Note: the PDK is modified. The flow below ran on ASAP7 with modified .lib files, in which the cells' delays, pin capacitances and power were randomly rescaled. The results are therefore not those of the original ASAP7. The other PDK files (.lef, .gds, wire RC) are unchanged.

File: src/rtl/data_mem_responder_if.sv
// ============================================================================
// Module      : data_mem_responder_if
// Description : CPU-side data memory bus between the initiator and the
//               data memory responder.
// Revision    : 1.0 - initial release
// ============================================================================
`default_nettype none
`timescale 1ns/1ps

interface data_mem_responder_if;
    logic [31:0] addr;
    logic [1:0]  mem_width;
    logic        dispatch_read;
    logic        dispatch_write;
    logic [31:0] write_data;
    logic [31:0] read_data;
    logic        busy;
    logic        err_out;

    modport master (
        output addr, mem_width, dispatch_read, dispatch_write, write_data,
        input  read_data, busy, err_out
    );

    modport slave (
        input  addr, mem_width, dispatch_read, dispatch_write, write_data,
        output read_data, busy, err_out
    );
endinterface

`default_nettype wire

File: src/rtl/data_mem_responder.sv
// ============================================================================
// Module      : data_mem_responder
// Description : Target end of the data memory bus. Turns one-cycle read/write
//               dispatches into BYTE/WORD/DWORD accesses on a byte-enabled
//               synchronous BRAM with configurable read latency.
// Revision    : 1.0 - initial release
// ============================================================================
`default_nettype none
`timescale 1ns/1ps

module data_mem_responder #(
    parameter int ADDR_WIDTH   = 14,
    parameter int READ_LATENCY = 2
) (
    input  logic                  clk_in,
    input  logic                  rst_in,
    data_mem_responder_if.slave   bus,
    output logic [ADDR_WIDTH-1:0] bram_addr,
    output logic                  bram_en,
    output logic [3:0]            bram_we,
    output logic [31:0]           bram_din,
    input  logic [31:0]           bram_dout
);

    localparam logic [1:0] c_BYTE  = 2'd0;
    localparam logic [1:0] c_WORD  = 2'd1;

    localparam logic [1:0] c_S_IDLE       = 2'd0;
    localparam logic [1:0] c_S_RD_WAIT    = 2'd1;
    localparam logic [1:0] c_S_RD_CAPTURE = 2'd2;
    localparam logic [1:0] c_S_WR         = 2'd3;

    localparam logic [2:0] c_LATENCY = 3'(READ_LATENCY);

    logic [1:0]            r_state, w_state_nxt;
    logic [2:0]            r_count, w_count_nxt;
    logic [1:0]            r_lane, w_lane_nxt;
    logic [1:0]            r_width, w_width_nxt;
    logic                  r_oor, w_oor_nxt;
    logic [31:0]           r_read_data, w_read_data_nxt;
    logic                  r_err, w_err_nxt;
    logic [ADDR_WIDTH-1:0] w_bram_addr_nxt;
    logic                  w_bram_en_nxt;
    logic [3:0]            w_bram_we_nxt;
    logic [31:0]           w_bram_din_nxt;

    logic                  w_dispatch;
    logic                  w_misalign;
    logic                  w_oor;
    logic [1:0]            w_lane;
    logic [3:0]            w_size_mask;
    logic [31:0]           w_rd_mask;
    logic [31:0]           w_rd_shifted;

    assign w_dispatch = bus.dispatch_read | bus.dispatch_write;
    assign w_oor      = (bus.addr >> (ADDR_WIDTH + 2)) != 32'd0;

    // Misaligned WORD/DWORD addresses are forced down to their natural alignment.
    always_comb begin
        w_misalign  = 1'b0;
        w_lane      = 2'd0;
        w_size_mask = 4'b1111;
        case (bus.mem_width)
            c_BYTE: begin
                w_lane      = bus.addr[1:0];
                w_size_mask = 4'b0001;
            end
            c_WORD: begin
                w_misalign  = bus.addr[0];
                w_lane      = {bus.addr[1], 1'b0};
                w_size_mask = 4'b0011;
            end
            default: begin
                w_misalign  = bus.addr[1:0] != 2'd0;
            end
        endcase
    end

    always_comb begin
        w_rd_mask = 32'hFFFF_FFFF;
        case (r_width)
            c_BYTE:  w_rd_mask = 32'h0000_00FF;
            c_WORD:  w_rd_mask = 32'h0000_FFFF;
            default: w_rd_mask = 32'hFFFF_FFFF;
        endcase
    end

    assign w_rd_shifted = bram_dout >> {r_lane, 3'b000};

    always_comb begin
        w_state_nxt     = r_state;
        w_count_nxt     = r_count;
        w_lane_nxt      = r_lane;
        w_width_nxt     = r_width;
        w_oor_nxt       = r_oor;
        w_read_data_nxt = r_read_data;
        w_err_nxt       = r_err;
        w_bram_addr_nxt = bram_addr;
        w_bram_en_nxt   = bram_en;
        w_bram_we_nxt   = bram_we;
        w_bram_din_nxt  = bram_din;
        case (r_state)
            c_S_IDLE: begin
                if (w_dispatch) begin
                    w_lane_nxt      = w_lane;
                    w_width_nxt     = bus.mem_width;
                    w_oor_nxt       = w_oor;
                    w_bram_addr_nxt = bus.addr[ADDR_WIDTH+1:2];
                    w_bram_en_nxt   = 1'b1;
                    if ((bus.dispatch_read && bus.dispatch_write) || w_misalign || w_oor)
                        w_err_nxt = 1'b1;
                    // A write wins over a simultaneous read.
                    if (bus.dispatch_write) begin
                        w_bram_we_nxt  = w_oor ? 4'b0000 : (w_size_mask << w_lane);
                        w_bram_din_nxt = bus.write_data << {w_lane, 3'b000};
                        w_state_nxt    = c_S_WR;
                    end else begin
                        w_bram_we_nxt  = 4'b0000;
                        w_count_nxt    = c_LATENCY;
                        w_state_nxt    = c_S_RD_WAIT;
                    end
                end
            end
            c_S_RD_WAIT: begin
                w_bram_en_nxt = 1'b0;
                if (w_dispatch)
                    w_err_nxt = 1'b1;
                if (r_count == 3'd1)
                    w_state_nxt = c_S_RD_CAPTURE;
                w_count_nxt = r_count - 3'd1;
            end
            c_S_RD_CAPTURE: begin
                if (w_dispatch)
                    w_err_nxt = 1'b1;
                w_read_data_nxt = r_oor ? 32'd0 : (w_rd_shifted & w_rd_mask);
                w_state_nxt     = c_S_IDLE;
            end
            default: begin
                if (w_dispatch)
                    w_err_nxt = 1'b1;
                w_bram_en_nxt = 1'b0;
                w_bram_we_nxt = 4'b0000;
                w_state_nxt   = c_S_IDLE;
            end
        endcase
    end

    always_ff @(posedge clk_in or negedge rst_in) begin
        if (!rst_in) begin
            r_state     <= c_S_IDLE;
            r_count     <= 3'd0;
            r_lane      <= 2'd0;
            r_width     <= 2'd0;
            r_oor       <= 1'b0;
            r_read_data <= 32'd0;
            r_err       <= 1'b0;
            bram_addr   <= '0;
            bram_en     <= 1'b0;
            bram_we     <= 4'b0000;
            bram_din    <= 32'd0;
        end else begin
            r_state     <= w_state_nxt;
            r_count     <= w_count_nxt;
            r_lane      <= w_lane_nxt;
            r_width     <= w_width_nxt;
            r_oor       <= w_oor_nxt;
            r_read_data <= w_read_data_nxt;
            r_err       <= w_err_nxt;
            bram_addr   <= w_bram_addr_nxt;
            bram_en     <= w_bram_en_nxt;
            bram_we     <= w_bram_we_nxt;
            bram_din    <= w_bram_din_nxt;
        end
    end

    assign bus.busy      = w_dispatch | (r_state != c_S_IDLE);
    assign bus.read_data = r_read_data;
    assign bus.err_out   = r_err;

endmodule

`default_nettype wire

File: src/flat_wrapper.sv
// flat-port wrapper written by rule: the top's interface ports become plain ports
module data_mem_responder_flat 
#(
    parameter int ADDR_WIDTH   = 14,
    parameter int READ_LATENCY = 2
)
  (clk_in, rst_in, bram_addr, bram_en, bram_we, bram_din, bram_dout, bus_addr, bus_mem_width, bus_dispatch_read, bus_dispatch_write, bus_write_data, bus_read_data, bus_busy, bus_err_out);
  data_mem_responder_if bus_i ();
  input  logic clk_in;
  input  logic rst_in;
  output logic [ADDR_WIDTH-1:0] bram_addr;
  output logic bram_en;
  output logic [3:0] bram_we;
  output logic [31:0] bram_din;
  input  logic [31:0] bram_dout;
  input wire logic [$bits(bus_i.addr)-1:0] bus_addr;
  input wire logic [$bits(bus_i.mem_width)-1:0] bus_mem_width;
  input wire logic [$bits(bus_i.dispatch_read)-1:0] bus_dispatch_read;
  input wire logic [$bits(bus_i.dispatch_write)-1:0] bus_dispatch_write;
  input wire logic [$bits(bus_i.write_data)-1:0] bus_write_data;
  output wire logic [$bits(bus_i.read_data)-1:0] bus_read_data;
  output wire logic [$bits(bus_i.busy)-1:0] bus_busy;
  output wire logic [$bits(bus_i.err_out)-1:0] bus_err_out;
  assign bus_i.addr = bus_addr;
  assign bus_i.mem_width = bus_mem_width;
  assign bus_i.dispatch_read = bus_dispatch_read;
  assign bus_i.dispatch_write = bus_dispatch_write;
  assign bus_i.write_data = bus_write_data;
  assign bus_read_data = bus_i.read_data;
  assign bus_busy = bus_i.busy;
  assign bus_err_out = bus_i.err_out;
  data_mem_responder #(.ADDR_WIDTH(ADDR_WIDTH), .READ_LATENCY(READ_LATENCY)) u_core (.clk_in(clk_in), .rst_in(rst_in), .bus(bus_i), .bram_addr(bram_addr), .bram_en(bram_en), .bram_we(bram_we), .bram_din(bram_din), .bram_dout(bram_dout));
endmodule
File: config.mk
export PLATFORM = asap7
export DESIGN_NAME = data_mem_responder_flat
export DESIGN_NICKNAME = d
export VERILOG_FILES = /design/src/rtl/data_mem_responder_if.sv /design/src/rtl/data_mem_responder.sv /design/src/flat_wrapper.sv
export SDC_FILE = /design/constraint.sdc
export NUM_CORES = 1
export LEC_CHECK = 0
export BUFFER_PORTS_ARGS = -buffer_cell BUFx2_ASAP7_75t_R
export CORE_ASPECT_RATIO = 0.8
export CORE_UTILIZATION = 53
export CORNER = WC
export DETAILED_ROUTE_END_ITERATION = 7
export GPL_ROUTABILITY_DRIVEN = 1
export PLACE_DENSITY = 0.82
export SETUP_SLACK_MARGIN = 15.0
export SLEW_MARGIN = 20
export SYNTH_ARGS = -nofsm -noshare
export SYNTH_HDL_FRONTEND = slang
export SYNTH_SLANG_ARGS = --single-unit
export WC_NLDM_LIB_FILES = /design/modified/asap7sc7p5t_AO_RVT_SS_nldm_211120.lib /design/modified/asap7sc7p5t_INVBUF_RVT_SS_nldm_220122.lib /design/modified/asap7sc7p5t_OA_RVT_SS_nldm_211120.lib /design/modified/asap7sc7p5t_SIMPLE_RVT_SS_nldm_211120.lib /design/modified/asap7sc7p5t_SEQ_RVT_SS_nldm_220123.lib
File: constraint.sdc
# times in ps, capacitances in fF
create_clock -name clk_in -period 270 [get_ports clk_in]
set_input_delay 40.5 -clock clk_in [delete_from_list [all_inputs] [get_ports clk_in]]
set_output_delay 40.5 -clock clk_in [all_outputs]
set_load 3 [all_outputs]
File: asap7_excerpts/config.mk
# Some lines of asap7/config.mk
# A value set with ?= is a default, which the design's own settings replace.
export DONT_USE_CELLS          = *x1p*_ASAP7* *xp*_ASAP7*
export DONT_USE_CELLS          += SDF* ICG*
export MIN_ROUTING_LAYER       ?= M2
export MIN_CLK_ROUTING_LAYER   ?= M4
export MAX_ROUTING_LAYER       ?= M7
File: asap7_excerpts/tech.lef
# Some lines of asap7/lef/asap7_tech_1x_201209.lef
LAYER M1
  TYPE ROUTING ;
  DIRECTION VERTICAL ;
  PITCH 0.036 ;
  WIDTH 0.018 ;
END M1
LAYER M2
  TYPE ROUTING ;
  DIRECTION HORIZONTAL ;
  WIDTH 0.018 ;
  PITCH 0.045 0.036 ;
END M2
LAYER M3
  TYPE ROUTING ;
  DIRECTION VERTICAL ;
  PITCH 0.036 ;
  WIDTH 0.018 ;
END M3
LAYER M4
  TYPE ROUTING ;
  DIRECTION HORIZONTAL ;
  PITCH 0.048 ;
  WIDTH 0.024 ;
END M4
LAYER M5
  TYPE ROUTING ;
  DIRECTION VERTICAL ;
  PITCH 0.048 ;
  WIDTH 0.024 ;
END M5
LAYER M6
  TYPE ROUTING ;
  DIRECTION HORIZONTAL ;
  PITCH 0.064 ;
  WIDTH 0.032 ;
END M6
LAYER M7
  TYPE ROUTING ;
  DIRECTION VERTICAL ;
  PITCH 0.064 ;
  WIDTH 0.032 ;
  TYPE ROUTING ;
  DIRECTION VERTICAL ;
END M7
# Some lines of asap7/lef/asap7sc7p5t_28_R_1x_220121a.lef
SITE asap7sc7p5t
  CLASS CORE ;
  SIZE 0.054 BY 0.270 ;
END asap7sc7p5t
File: asap7_excerpts/setRC.tcl
# Some lines of asap7/setRC.tcl
# Resistance in kohm and capacitance in fF, per um of wire. Final timing uses extracted values instead.
set_layer_rc -layer M2 -resistance 4.62311E-02 -capacitance 1.84542E-01
set_layer_rc -layer M3 -resistance 3.63251E-02 -capacitance 1.53955E-01
set_layer_rc -layer M4 -resistance 2.03083E-02 -capacitance 1.89434E-01
set_layer_rc -layer M5 -resistance 1.93005E-02 -capacitance 1.71593E-01
set_layer_rc -layer M6 -resistance 1.18619E-02 -capacitance 1.76146E-01
set_layer_rc -layer M7 -resistance 1.25311E-02 -capacitance 1.47030E-01
set_wire_rc -signal -resistance 3.23151E-02 -capacitance 1.73323E-01
set_wire_rc -clock -resistance 5.13971E-02 -capacitance 1.44549E-01
File: asap7_excerpts/modified/cells.lib
/* modified .lib: these are not the original PDK's values */
/* Excerpt of the modified library that the flow read. It holds, for a selection of cell families,
   the type with the most total area after synthesis of run 1. Some cells of the worst setup path
   after layout of run 1 are included. Delay tables are given for some arcs of that path, cut to the
   rows and columns near its slews and loads. Where several tables fit an arc's edges, the slowest
   sets its delay; tables that set no delay on this path are left out. The other tables are samples,
   cut to their first index points. Units and nominal conditions, the same in each file, are given
   once. Other cells, attributes and tables are omitted. */
/* /design/modified/asap7sc7p5t_AO_RVT_SS_nldm_211120.lib (modified) */
library (asap7sc7p5t_AO_RVT_SS_nldm_211120) {
  delay_model : table_lookup;
  capacitive_load_unit (1,ff);
  leakage_power_unit : "1pW";
  time_unit : "1ps";
  voltage_unit : "1V";
  nom_voltage : 0.63;
  lu_table_template (delay_template_7x7_x1) {
    variable_1 : input_net_transition;
    variable_2 : total_output_net_capacitance;
  }
  power_lut_template (power_template_7x7_x1) {
    variable_1 : input_transition_time;
    variable_2 : total_output_net_capacitance;
  }
  cell (AO21x1_ASAP7_75t_R) {
    area : 0.08748;
    leakage_power () {
      value : 1643.44;
    }
    pin (Y) {
      direction : output;
      function : "(A1 * A2) + (B)";
      internal_power () {
        related_pin : "B";
        when : "(!A1 * !A2)";
        rise_power (power_template_7x7_x1) {
          index_1 ("5, 10");
          index_2 ("0.72, 1.44");
          values ( \
            "0.0602742, 0.0622515", \
            "0.0585283, 0.060582" \
          );
        }
      }
    }
    pin (A1) {
      direction : input;
      capacitance : 0.565957;
    }
    pin (A2) {
      direction : input;
      capacitance : 0.581077;
    }
    pin (B) {
      direction : input;
      capacitance : 0.582055;
    }
  }
  cell (AO32x1_ASAP7_75t_R) {
    area : 0.11664;
    pin (Y) {
      direction : output;
      function : "(A1 * A2 * A3) + (B1 * B2)";
      timing () {
        related_pin : "B1";
        timing_sense : positive_unate;
        timing_type : combinational;
        when : "(A1 * A2 * !A3 * B2)";
        cell_rise (delay_template_7x7_x1) {
          index_1 ("20, 40, 80, 160");
          index_2 ("0.72, 1.44");
          values ( \
            "33.1887, 38.5701", \
            "38.8208, 44.1953", \
            "47.9914, 53.5855", \
            "60.768, 66.681" \
          );
        }
      }
    }
    pin (A1) {
      direction : input;
      capacitance : 0.513676;
    }
    pin (A2) {
      direction : input;
      capacitance : 0.421139;
    }
    pin (A3) {
      direction : input;
      capacitance : 0.474269;
    }
    pin (B1) {
      direction : input;
      capacitance : 0.456931;
    }
    pin (B2) {
      direction : input;
      capacitance : 0.410403;
    }
  }
}
/* /design/modified/asap7sc7p5t_INVBUF_RVT_SS_nldm_220122.lib (modified) */
library (asap7sc7p5t_INVBUF_RVT_SS_nldm_211120) {
  lu_table_template (delay_template_7x7_x1) {
    variable_1 : input_net_transition;
    variable_2 : total_output_net_capacitance;
  }
  power_lut_template (power_template_7x7_x1) {
    variable_1 : input_transition_time;
    variable_2 : total_output_net_capacitance;
  }
  cell (BUFx2_ASAP7_75t_R) {
    area : 0.0729;
    leakage_power () {
      value : 2112.21;
    }
    pin (Y) {
      direction : output;
      function : "A";
    }
    pin (A) {
      direction : input;
      capacitance : 0.602735;
    }
  }
  cell (BUFx4f_ASAP7_75t_R) {
    area : 0.11664;
    pin (Y) {
      direction : output;
      function : "A";
      timing () {
        related_pin : "A";
        timing_sense : positive_unate;
        timing_type : combinational;
        cell_rise (delay_template_7x7_x1) {
          index_1 ("20, 40, 80, 160");
          index_2 ("11.52, 23.04");
          values ( \
            "27.8938, 39.8838", \
            "32.1653, 44.1727", \
            "38.4724, 50.5373", \
            "47.375, 59.3615" \
          );
        }
      }
    }
    pin (A) {
      direction : input;
      capacitance : 1.12885;
    }
  }
  cell (INVx1_ASAP7_75t_R) {
    area : 0.04374;
    leakage_power () {
      value : 459.653;
    }
    pin (Y) {
      direction : output;
      function : "!A";
      timing () {
        related_pin : "A";
        timing_sense : negative_unate;
        timing_type : combinational;
        cell_rise (delay_template_7x7_x1) {
          index_1 ("5, 10, 20");
          index_2 ("0.72, 1.44");
          values ( \
            "4.96802, 7.31165", \
            "5.85275, 8.21255", \
            "7.605, 10.0144" \
          );
        }
      }
      internal_power () {
        related_pin : "A";
        rise_power (power_template_7x7_x1) {
          index_1 ("5, 10, 20");
          index_2 ("0.72, 1.44, 2.88");
          values ( \
            "0.104507, 0.106121, 0.107268", \
            "0.10152, 0.10382, 0.105171", \
            "0.0980968, 0.0996867, 0.101381" \
          );
        }
      }
    }
    pin (A) {
      direction : input;
      capacitance : 0.526677;
    }
  }
}
/* /design/modified/asap7sc7p5t_OA_RVT_SS_nldm_211120.lib (modified) */
library (asap7sc7p5t_OA_RVT_SS_nldm_211120) {
  lu_table_template (delay_template_7x7_x1) {
    variable_1 : input_net_transition;
    variable_2 : total_output_net_capacitance;
  }
  cell (OA21x2_ASAP7_75t_R) {
    area : 0.10206;
    leakage_power () {
      value : 1522.36;
    }
    pin (Y) {
      direction : output;
      function : "(A1 * B) + (A2 * B)";
      timing () {
        related_pin : "A1";
        timing_sense : positive_unate;
        timing_type : combinational;
        cell_rise (delay_template_7x7_x1) {
          index_1 ("5, 10, 20");
          index_2 ("1.44, 2.88, 5.76");
          values ( \
            "18.4204, 21.9597, 28.1372", \
            "19.3543, 22.8985, 29.0781", \
            "21.4602, 24.9876, 31.1718" \
          );
        }
      }
    }
    pin (A1) {
      direction : input;
      capacitance : 0.415534;
    }
    pin (A2) {
      direction : input;
      capacitance : 0.439768;
    }
    pin (B) {
      direction : input;
      capacitance : 0.430602;
    }
  }
}
/* /design/modified/asap7sc7p5t_SIMPLE_RVT_SS_nldm_211120.lib (modified) */
library (asap7sc7p5t_SIMPLE_RVT_SS_nldm_211120) {
  lu_table_template (delay_template_7x7_x1) {
    variable_1 : input_net_transition;
    variable_2 : total_output_net_capacitance;
  }
  cell (AND2x2_ASAP7_75t_R) {
    area : 0.08748;
    leakage_power () {
      value : 2213.29;
    }
    pin (Y) {
      direction : output;
      function : "(A * B)";
      timing () {
        related_pin : "B";
        timing_sense : positive_unate;
        timing_type : combinational;
        cell_fall (delay_template_7x7_x1) {
          index_1 ("10, 20, 40, 80");
          index_2 ("5.76, 11.52");
          values ( \
            "24.3941, 32.6693", \
            "26.441, 34.7185", \
            "30.445, 38.6732", \
            "37.2207, 45.5502" \
          );
        }
      }
    }
    pin (A) {
      direction : input;
      capacitance : 0.398271;
    }
    pin (B) {
      direction : input;
      capacitance : 0.436445;
    }
  }
  cell (NAND2x1_ASAP7_75t_R) {
    area : 0.08748;
    leakage_power () {
      value : 632.338;
    }
    pin (Y) {
      direction : output;
      function : "(!A) + (!B)";
      timing () {
        related_pin : "B";
        timing_sense : negative_unate;
        timing_type : combinational;
        cell_rise (delay_template_7x7_x1) {
          index_1 ("20, 40");
          index_2 ("1.44, 2.88, 5.76");
          values ( \
            "16.963, 24.2188, 38.4237", \
            "22.3347, 29.8091, 43.9495" \
          );
        }
      }
    }
    pin (A) {
      direction : input;
      capacitance : 0.952646;
    }
    pin (B) {
      direction : input;
      capacitance : 0.952177;
    }
  }
  cell (NOR2x1_ASAP7_75t_R) {
    area : 0.08748;
    leakage_power () {
      value : 811.518;
    }
    pin (Y) {
      direction : output;
      function : "(!A * !B)";
      timing () {
        related_pin : "A";
        timing_sense : negative_unate;
        timing_type : combinational;
        cell_rise (delay_template_7x7_x1) {
          index_1 ("5, 10");
          index_2 ("0.72, 1.44");
          values ( \
            "8.92461, 11.9007", \
            "9.96915, 12.9673" \
          );
        }
      }
    }
    pin (A) {
      direction : input;
      capacitance : 1.10004;
    }
    pin (B) {
      direction : input;
      capacitance : 1.11812;
    }
  }
  cell (OR4x1_ASAP7_75t_R) {
    area : 0.10206;
    leakage_power () {
      value : 568.123;
    }
    pin (Y) {
      direction : output;
      function : "(A) + (B) + (C) + (D)";
      timing () {
        related_pin : "A";
        timing_sense : positive_unate;
        timing_type : combinational;
        cell_rise (delay_template_7x7_x1) {
          index_1 ("5, 10");
          index_2 ("0.72, 1.44, 2.88");
          values ( \
            "14.8866, 18.6549, 25.8743", \
            "16.3337, 20.1028, 27.3615" \
          );
        }
      }
    }
    pin (A) {
      direction : input;
      capacitance : 0.47643;
    }
    pin (B) {
      direction : input;
      capacitance : 0.438497;
    }
    pin (C) {
      direction : input;
      capacitance : 0.435034;
    }
    pin (D) {
      direction : input;
      capacitance : 0.451454;
    }
  }
  cell (TIEHIx1_ASAP7_75t_R) {
    area : 0.04374;
    leakage_power () {
      value : 0.756108;
    }
    pin (H) {
      direction : output;
      function : "1";
    }
  }
}
/* /design/modified/asap7sc7p5t_SEQ_RVT_SS_nldm_220123.lib (modified) */
library (asap7sc7p5t_SEQ_RVT_SS_nldm_220123) {
  lu_table_template (delay_template_7x7) {
    variable_1 : input_net_transition;
    variable_2 : total_output_net_capacitance;
  }
  power_lut_template (passive_power_template_7x1) {
    variable_1 : input_transition_time;
  }
  cell (DFFASRHQNx1_ASAP7_75t_R) {
    area : 0.37908;
    leakage_power () {
      value : 4244.65;
    }
    pin (QN) {
      direction : output;
      function : "IQN";
      timing () {
        related_pin : "CLK";
        timing_sense : non_unate;
        timing_type : rising_edge;
        cell_fall (delay_template_7x7) {
          index_1 ("10, 20, 40");
          index_2 ("2.88, 5.76, 11.52");
          values ( \
            "60.2775, 71.983, 90.6232", \
            "62.3768, 74.0875, 92.7162", \
            "66.3178, 78.0205, 96.6691" \
          );
        }
      }
    }
    pin (CLK) {
      direction : input;
      capacitance : 0.364545;
      internal_power () {
        when : "(!D * !RESETN * !SETN * !QN)";
        rise_power (passive_power_template_7x1) {
          index_1 ("5, 10");
          values ( \
            "0.256844, 0.254942" \
          );
        }
      }
    }
    pin (D) {
      direction : input;
      capacitance : 0.443361;
    }
    pin (RESETN) {
      direction : input;
      capacitance : 0.591381;
    }
    pin (SETN) {
      direction : input;
      capacitance : 0.862184;
    }
    ff (IQN,IQNN) {
      clear : "!SETN";
      clocked_on : "CLK";
      next_state : "!D";
      preset : "!RESETN";
    }
  }
}
(results with the modified .lib)
# Word level (Yosys, flattened, before mapping)
# Index checks and enable logic that the tools add are counted.
# word_totals
ram_bits	0
romBits	0
wordCells	68
latchBits	0
in_bits	102
n_memories	0
register_bits	94
output_inout_bits	85
# op_classes
n_reduce_logical	18
shifts	3
n_div	0
n_bitwise	5
multipliers	0
addsub	1
muxes	21
n_eq_ne	9
n_lt_le_gt_ge	0
# op_table
op	count
case mux 32 bit (2 select lines)	1
bitwise AND 32 bit	1
two-way mux 32 bit	1
nonzero test 32 bit	1
<< shifter 32 x 5 -> 32 bit	1
right shift 32 x 5 -> 32 bit	1
case mux 4 bit (2 select lines)	2
two-way mux 4 bit	3
AND reduction 2 bit	5
case mux 2 bit (2 select lines)	2
== test 2 x 1 -> 1 bit (second input constant)	3
logical NOT 2 bit	3
two-way mux 2 bit	3
two-way mux 3 bit	2
inequality test 2 x 1 -> 1 bit (second input constant)	3
case mux 3 bit (2 select lines)	1
AND reduction 3 bit	2
nonzero test 2 bit	3
two-way mux 1 bit	4
case mux 1 bit (2 select lines)	2
<< shifter 4 x 2 -> 4 bit	1
== test 3 x 1 -> 1 bit (second input constant)	1
subtractor 3 x 1 -> 3 bit (second input constant)	1
== test 2 bit (second input constant)	1
6 further kinds	9

# Longest topological paths before layout
# Gate-level depths: netlist of run 1.
# logic_depth
word_depth	7
ltp_mapped	6
depth_no_buf	4

# Worst setup path before layout of run 1
# Ideal clock, no wire load.
# synth_path
path_kind	input-to-reg
startpoint	input bus_addr[31]
endpoint	register u_core.bram_we[3]
setup_time_ps	20.0
t_arrival_ps	214.4
path_stages	4
path_slack_ps	35.6
cell_sequence	OR4x1 -> OR5x1 -> OR4x1 -> OAI22x1
# synth_between
elab_chain_len	5
# synth_lines
item	line	source
start, declared	flat_wrapper.sv:16	input wire logic [$bits(bus_i.addr)-1:0] bus_addr;
nonzero test 32 bit	data_mem_responder.sv:56	assign w_oor = (bus.addr >> (ADDR_WIDTH + 2)) != 32'd0;
two-way mux 4 bit	data_mem_responder.sv:114	w_bram_we_nxt = w_oor ? 4'b0000 : (w_size_mask << w_lane);
two-way mux 4 bit	data_mem_responder.sv:113	if (bus.dispatch_write) begin
two-way mux 4 bit	data_mem_responder.sv:104	if (w_dispatch) begin
case mux 4 bit (2 select lines)	data_mem_responder.sv:102	case (r_state)
end signal, assigned	data_mem_responder.sv:171	bram_we <= w_bram_we_nxt;
end, declared	data_mem_responder.sv:20	output logic [3:0] bram_we,
# Every way passes these cells. The select of a mux whose other input is x is not followed.
# A chain may end at the register's enable or synchronous reset.

# Final worst setup path of run 1
# layout_path
startpoint	register u_core.r_state[0]
endpoint	register u_core.bram_din[2]
# layout_between
elab_chain_len	2
# layout_lines
item	line	source
start, declared	data_mem_responder.sv:35	logic [1:0] r_state, w_state_nxt;
start signal, assigned	data_mem_responder.sv:150	r_state <= c_S_IDLE;
start signal, assigned	data_mem_responder.sv:162	r_state <= w_state_nxt;
logical NOT 2 bit	data_mem_responder.sv:102	
AND reduction 3 bit (no line)	n/a	
end signal, assigned	data_mem_responder.sv:172	bram_din <= w_bram_din_nxt;
end, declared	data_mem_responder.sv:21	output logic [31:0] bram_din,
# Every way passes these cells.

# Use of the excerpt's cells after synthesis of run 1
# synth_cells_by_type
cell_type	count	area_um2
DFFASRHQNx1	94	35.634
AO21x1	55	4.811
INVx1	109	4.768
AO32x1	34	3.966
AND2x2	37	3.237
BUFx2	34	2.479
OA21x2	22	2.245
NAND2x1	25	2.187
OR4x1	5	0.510
NOR2x1	4	0.350
TIEHIx1	1	0.044
types not in the excerpt (15)	114	13.807
total	534	74.037

# Worst setup path after layout of run 1, arc by arc
# Extracted parasitics: loads include the wires, and delays are computed at the effective capacitance, not at the whole load.
# layout_path_start
path_kind	reg-to-reg
launch_clock_arrival_ps	59.2
# layout_arcs
cell_type	pins	edge_in_out	wire_delay_in_ps	input_slew_ps	load_fF	arc_delay_ps	out_arrival_ps
DFFASRHQNx1	CLK->QN	rise->fall	0.0	24.5	3.64	66.2	125.4
AND2x2	B->Y	fall->fall	0.3	39.2	7.55	32.6	158.3
NAND2x1	B->Y	fall->rise	0.2	26.9	4.59	34.4	193.0
BUFx4f	A->Y	rise->rise	0.2	59.9	22.04	42.0	235.2
AO32x1	B1->Y	rise->rise	9.7	65.8	0.64	44.1	289.0
# layout_path_end
t_arrival_ps	289.0
required_time_ps	311.3
path_slack_ps	22.3

(results with the modified .lib)
==> results of run 1 <==
-- cell usage after synthesis (2+ instances only) --
cell	n	share of area (%)
INVx2	2	0.16
AO22x1	16	2.8
OR2x2	4	0.47
OR5x1	2	0.32
NAND2x1	25	3.0
AO32x1	34	5.4
AND2x2	37	4.4
OA21x2	22	3.0
OR4x1	5	0.69
AO21x1	55	6.5
AND3x1	37	4.4
OA31x2	8	2.4
OAI22x1	12	2.4
INVx1	109	6.4
OA211x2	10	1.6
DFFASRHQNx1	94	48
NOR2x1	4	0.47
AO222x2	8	1.9
AOI21x1	8	1.3
OR3x1	3	0.35
BUFx2	34	3.3
-- cells in the final DEF, fill, tap and decap left out, types with 2 or more instances in the layout --
cell type / count
AND2x2: 37
AND3x1: 37
AO21x1: 55
AO222x2: 8
AO22x1: 16
AO32x1: 34
AOI21x1: 8
BUFx2: 198
BUFx3: 2
BUFx4: 9
BUFx4f: 2
BUFx5: 2
DFFASRHQNx1: 94
INVx1: 109
INVx2: 2
INVx3: 4
NAND2x1: 25
NOR2x1: 4
OA211x2: 10
OA21x2: 22
OA31x2: 8
OAI22x1: 12
OR2x2: 4
OR3x1: 3
OR4x1: 5
OR5x1: 2
TIEHIx1: 94
-- layout make-up --
class / count / area (sq um) / area share, %
clock buffers: 11 / 1.12 / 1.19
clock inverters: 5 / 0.379 / 0.402
inverters: 111 / 4.88 / 5.18
multi-input cells: 294 / 31.0 / 32.8
flip-flops and latches: 94 / 35.6 / 37.8
well taps: 76 / 2.22 / 2.35
tie cells: 94 / 4.11 / 4.36
repair buffers: 203 / 15.0 / 15.9
-- routing by layer --
metal / up-vias / GRT usage, % / part of all wire (%)
M1: 2283 / - / -
M2: 3255 / 26.3 / 32
M3: 609 / 23.7 / 47
M4: 108 / 5.58 / 17
M5: 0 / 3.35 / 4.4
M6: 0 / 0 / 0
M7: - / 0 / 0
-- worst max-delay path: stages, from the launching register on --
cell	delay [ps]
DFFASRHQNx1	66
AND2x2	33
NAND2x1	34
BUFx4f	42
AO32x1	44
-- final timing paths --
path	start	end	slack, ps	cells after the start
worst min register to register	u_core.bus.read_data[16]	u_core.bus.read_data[16]	43	1
worst min-delay path	bus_addr[0]	u_core.bram_we[3]	7	3
max in group asynchronous	rst_in	u_core.bram_addr[10]	189	2
worst max register to register	u_core.r_state[0]	u_core.bram_din[2]	22	4
min in group asynchronous	rst_in	u_core.bus.read_data[2]	12	2
worst max-delay path	u_core.r_state[0]	u_core.bram_din[2]	22	4
-- flip-flops by register name, indices dropped and copies added (netlist names) --
signal,count
u_core.bus.read_data,32
u_core.bus.err_out,1
u_core.bram_addr,14
u_core.r_state,2
u_core.r_count,3
u_core.bram_din,32
u_core.bram_en,1
u_core.r_oor,1
u_core.bram_we,4
u_core.r_lane,2
u_core.r_width,2
-- stage by stage --
step / power, mW / worst slack, ps / area [sq um] / std cells / utilization, %
3_5_place_dp: 1.24 / 13.1 / 92.8 / 872 / 68.7
6_report: 1.40 / 22.3 / 94.4 / 888 / 69.8
5_1_grt: 1.45 / 15.8 / 94.4 / 888 / 69.8
2_1_floorplan: 1.05 / 35.6 / 78.1 / 627 / -
4_1_cts: 1.40 / 21.9 / 94.3 / 888 / 69.8
3_3_place_gp: 1.23 / 15.3 / 92.8 / 872 / 68.7
-- cells by family (layout without fill, tap and decap cells) --
family                 after synthesis  in the layout
AO/OA/AOI/OAI                      176            176
buffers and inverters              145            330
AND/OR/NAND/NOR                    118            118
other                                1             94
flip-flops                          94             94
-- power by group --
part           internal, mW  switching (mW)
Sequential            0.498          0.0377
Combinational         0.294           0.405
Clock                0.0657           0.100
Total                 0.858           0.542
==> reports/qor.yml, run 1 <==
status: "completed"
grt_start_max_net_pins: 95
initial_utilization_pct: 54.8
ys_ff_latch: 94
io_buffer_count: 186
post-cts-setup-buffers: 0
worstSetupPathType: "flop to flop"
relSlewSlack_pct: 32.2
synth_comb_area_leader: "compound AO/OA/AOI/OAI gates"
post-route-period-util_pct: 91.8
rsz0062_at_grt: "no"
io_pins: 187
area_growth_pct: 27.5
arrival_ps: 289
clock_latency_ps: 60
min_period_ps: 248
dieArea_sq_um: 191
finalSetupViolations: 0
tns_ps: 0
critPathMaxFanout: 32
clk_path_buf_depth: 2
fp.dieH_um: 12.6
grt.total_usage_pct: 12.0
gp_routability_congestion: 0.625
clk_pin_slew_ps: 26
m3_wirelength_um: 902
drt_wl_total_um: 1900
row_count: 38
cts_buffers: 9
drtPass1Iterations: 4
end_kind: "flop"
post_cts_resized: 0
crit_required_ps: 311
syn_area_sq_um: 74.0
synth_compound_area_share_pct: 27.7
synth_xor_area_share_pct: 0
synth_cell_types: 26
holdWs_ps: 6.91
via_per_inst: 7.04
ys_warn_count: 1
htreeDepth: 3
wl_m2_um: 599
p_leak_nw: 874
die_w_um: 15.2
wl_m4_um: 314
n_antenna_cell: 0
slew_viol_final: 0
seq_area_frac_synth_pct: 48.1
syn-instance-count: 534
synth_async_sr_flop_share_pct: 100
overflow: 0
ir_drop_mv: 5.99
post_drt_wl_per_cell_um: 2.14
drive_above_1_share_pct: 38.4
max_cap_viol_count: 0
dp_hpwl_um: 1480
tightest_slew_ps: 217
fmax_mhz: 4040
skew_ps: 5.03
cellPowerDensity_mw_per_mm2: 14800
hold_buffers: 0
start_kind: "flop"
drc: 0
nFillCells: 746
fp.coreArea_sq_um: 135
synth_adder_area_share_pct: 0
clock-sinks: 94
final_hold_viol_count: 0
avgSynthCellArea_sq_um: 0.139
fin_nets: 909
ant_nets: 0
cts_tree: "built"
synthFlopType: "DFFASRHQNx1"
drtIter0Drc: 187
num_vias: 6255
grt_pass1_wl_um: 2970
grt_pass1_vias: 6067
synthSimpleGateAreaFrac_pct: 14.2
root_buffer: "BUFx4"
min_path_type: "input pin to flop"
Power figures use the tool's default switching activity.
==> inputs of run 2 (changes only) <==
Settings changed: CORE_ASPECT_RATIO 0.8 to not set, GPL_TIMING_DRIVEN set to 1, SETUP_SLACK_MARGIN 15.0 to 40.0.
(results with the modified .lib)
==> reports/qor.yml, run 2 (synthesis gave the netlist of run 1 again) <==
max_cap_viol_count: 0  # unchanged
finalSetupViolations: 0  # unchanged
die_w_um: 13.8  # -9.2%
root_buffer: "BUFx4"
crit_required_ps: 230  # -82 ps
fp.coreArea_sq_um: 137  # +1.1%
cts_buffers: 9  # unchanged
dieArea_sq_um: 191  # -0.15%
drt_wl_total_um: 1910  # +0.53%
fmax_mhz: 4290  # +6.3%
grt_pass1_wl_um: 2900  # -2.5%
via_per_inst: 6.92  # -1.7%
grt.total_usage_pct: 11.8  # -0.16 points
cpMaxStageDelayCell: "DFFASRHQNx1"
power_mw: 1.42  # +1.5%
slew_viol_final: 0  # unchanged
status: "completed"
placed_area_sq_um: 93.1  # +0.28%
gp_routability_congestion: 0.611  # -2.2%
ir_drop_mv: 6.77  # +13%
clock_latency_ps: 59  # about the same
critPathMaxFanout: 3  # -91%
num_vias: 6258  # +0.048%
clk_pin_slew_ps: 24  # -2 ps
drc: 0  # unchanged
cellPowerDensity_mw_per_mm2: 14900  # +0.23%
drtPass1Iterations: 4  # unchanged
instances_no_fill: 904  # +1.8%
tightest_slew_ps: 227  # +10.2 ps
relSlewSlack_pct: 29.0  # -3.2 points
cts_tree: "built"
clk_path_buf_depth: 2  # unchanged
arrival_ps: 193  # -96 ps
critical_path.cell_chain: "BUFx3, NAND2x1, OR2x2, BUFx3"
tns_ps: 0  # unchanged
worstSetupPathType: "flop to output port"
drtIter0Drc: 228  # +22%
final.setup.worst_slack_ps: 37.0  # +14.7 ps
grt_start_max_net_pins: 95  # unchanged
ant_nets: 0  # unchanged
final_hold_viol_count: 0  # unchanged
start_kind: "flop"
io_pins: 187  # unchanged
path_common_cell: "BUFx3"
fp.dieH_um: 13.8  # +9.9%
p_leak_nw: 897  # +2.7%
min_period_ps: 233  # -14.7 ps
htreeDepth: 3  # unchanged
grt_pass1_vias: 5907  # -2.6%
io_buffer_count: 186  # unchanged
post_drt_wl_per_cell_um: 2.11  # -1.3%
overflow: 0  # unchanged
post-route-period-util_pct: 86.3  # -5.5 points
n_antenna_cell: 0  # unchanged
holdWs_ps: 10.3  # +3.43 ps
row_count: 43  # +13%
place_ws_ps: 16.0  # +2.92 ps
skew_ps: 3.94  # -1.10 ps
final_common_cell: "BUFx2"
place_inst: 882  # +1.1%
area_growth_pct: 29.1
layout_common_cells: "196 x BUFx2, 109 x INVx1, 94 x DFFASRHQNx1, 94 x TIEHIx1, 54 x AO21x1"
drive_above_1_share_pct: 39.6  # +1.2 points
finish.instance_area_sq_um: 95.6  # +1.3%
min_path_type: "input pin to flop"
initial_utilization_pct: 54.2  # -0.60 points
critical-path-max-stage-delay_ps: 56  # -10 ps
end_kind: "output port"
fin_nets: 915  # +0.66%
rsz0062_at_grt: "yes"
final_core_util_pct: 69.9  # +0.14 points
clock-sinks: 94  # unchanged
dp_hpwl_um: 1490  # +0.10%
## run 2: cell count changes in the layout (fill, tap and decap cells not counted), moves of 2 or more
cell	delta
AO22x1	-2
AO22x2	+2
BUFx2	-2
INVx2	+2
BUFx3	+4
INVx3	-3
INVx4	+2
## run 2: report_power, final
part,switching [mW],internal [mW]
sequential,0.0426,0.498
combinational,0.409,0.313
clock,0.0972,0.0619
## run 2: worst paths after layout
check | from | to | slack (ps) | cells after the start
worst max-delay path | u_core.r_state[1] | bus_busy | 37 | 4
worst min register to register | u_core.bus.read_data[20] | u_core.bus.read_data[20] | 43 | 1
worst min-delay path | bus_addr[0] | u_core.bram_we[3] | 10 | 3
max in group asynchronous | rst_in | u_core.bram_din[2] | 180 | 2
worst max register to register | u_core.r_lane[0] | u_core.bus.read_data[9] | 43 | 5
min in group asynchronous | rst_in | u_core.bus.read_data[22] | 13 | 2
## run 2: what timing repair did
item	CTS	global route
setup endpoints to repair	43	48
pin swaps	1	9
hold buffers	0	0
cloned	0	3
resized for setup	10	11
setup buffers	2	1
## run 2: area by class of cell
class | instances | area, sq um
clock buffer | 10 | 1.04
clock inverter | 6 | 0.423
fill | 746 | 41.1
inverter | 111 | 4.91
multi-input combinational | 294 | 31.2
sequential | 94 | 35.6
tap | 86 | 2.51
tie | 94 | 4.11
timing repair buffer | 209 | 15.7
## run 2: layer usage
metal	share of wire (%)	track usage [%]	wire, um	vias to the layer above
M1	-	-	-	2295
M2	32	25.9	602	3289
M3	48	23.6	919	596
M4	17	4.99	318	78
M5	3.7	3.74	70	0
M6	0	0	0	0
M7	0	0	0	-
## run 2: worst max-delay path, delay by kind of cell, from the launching register on
| kind | cells | cell delay (ps) |
|---|---|---|
| flops | 1 | 56 |
| buf+inv | 2 | 39 |
| simple gates | 2 | 38 |
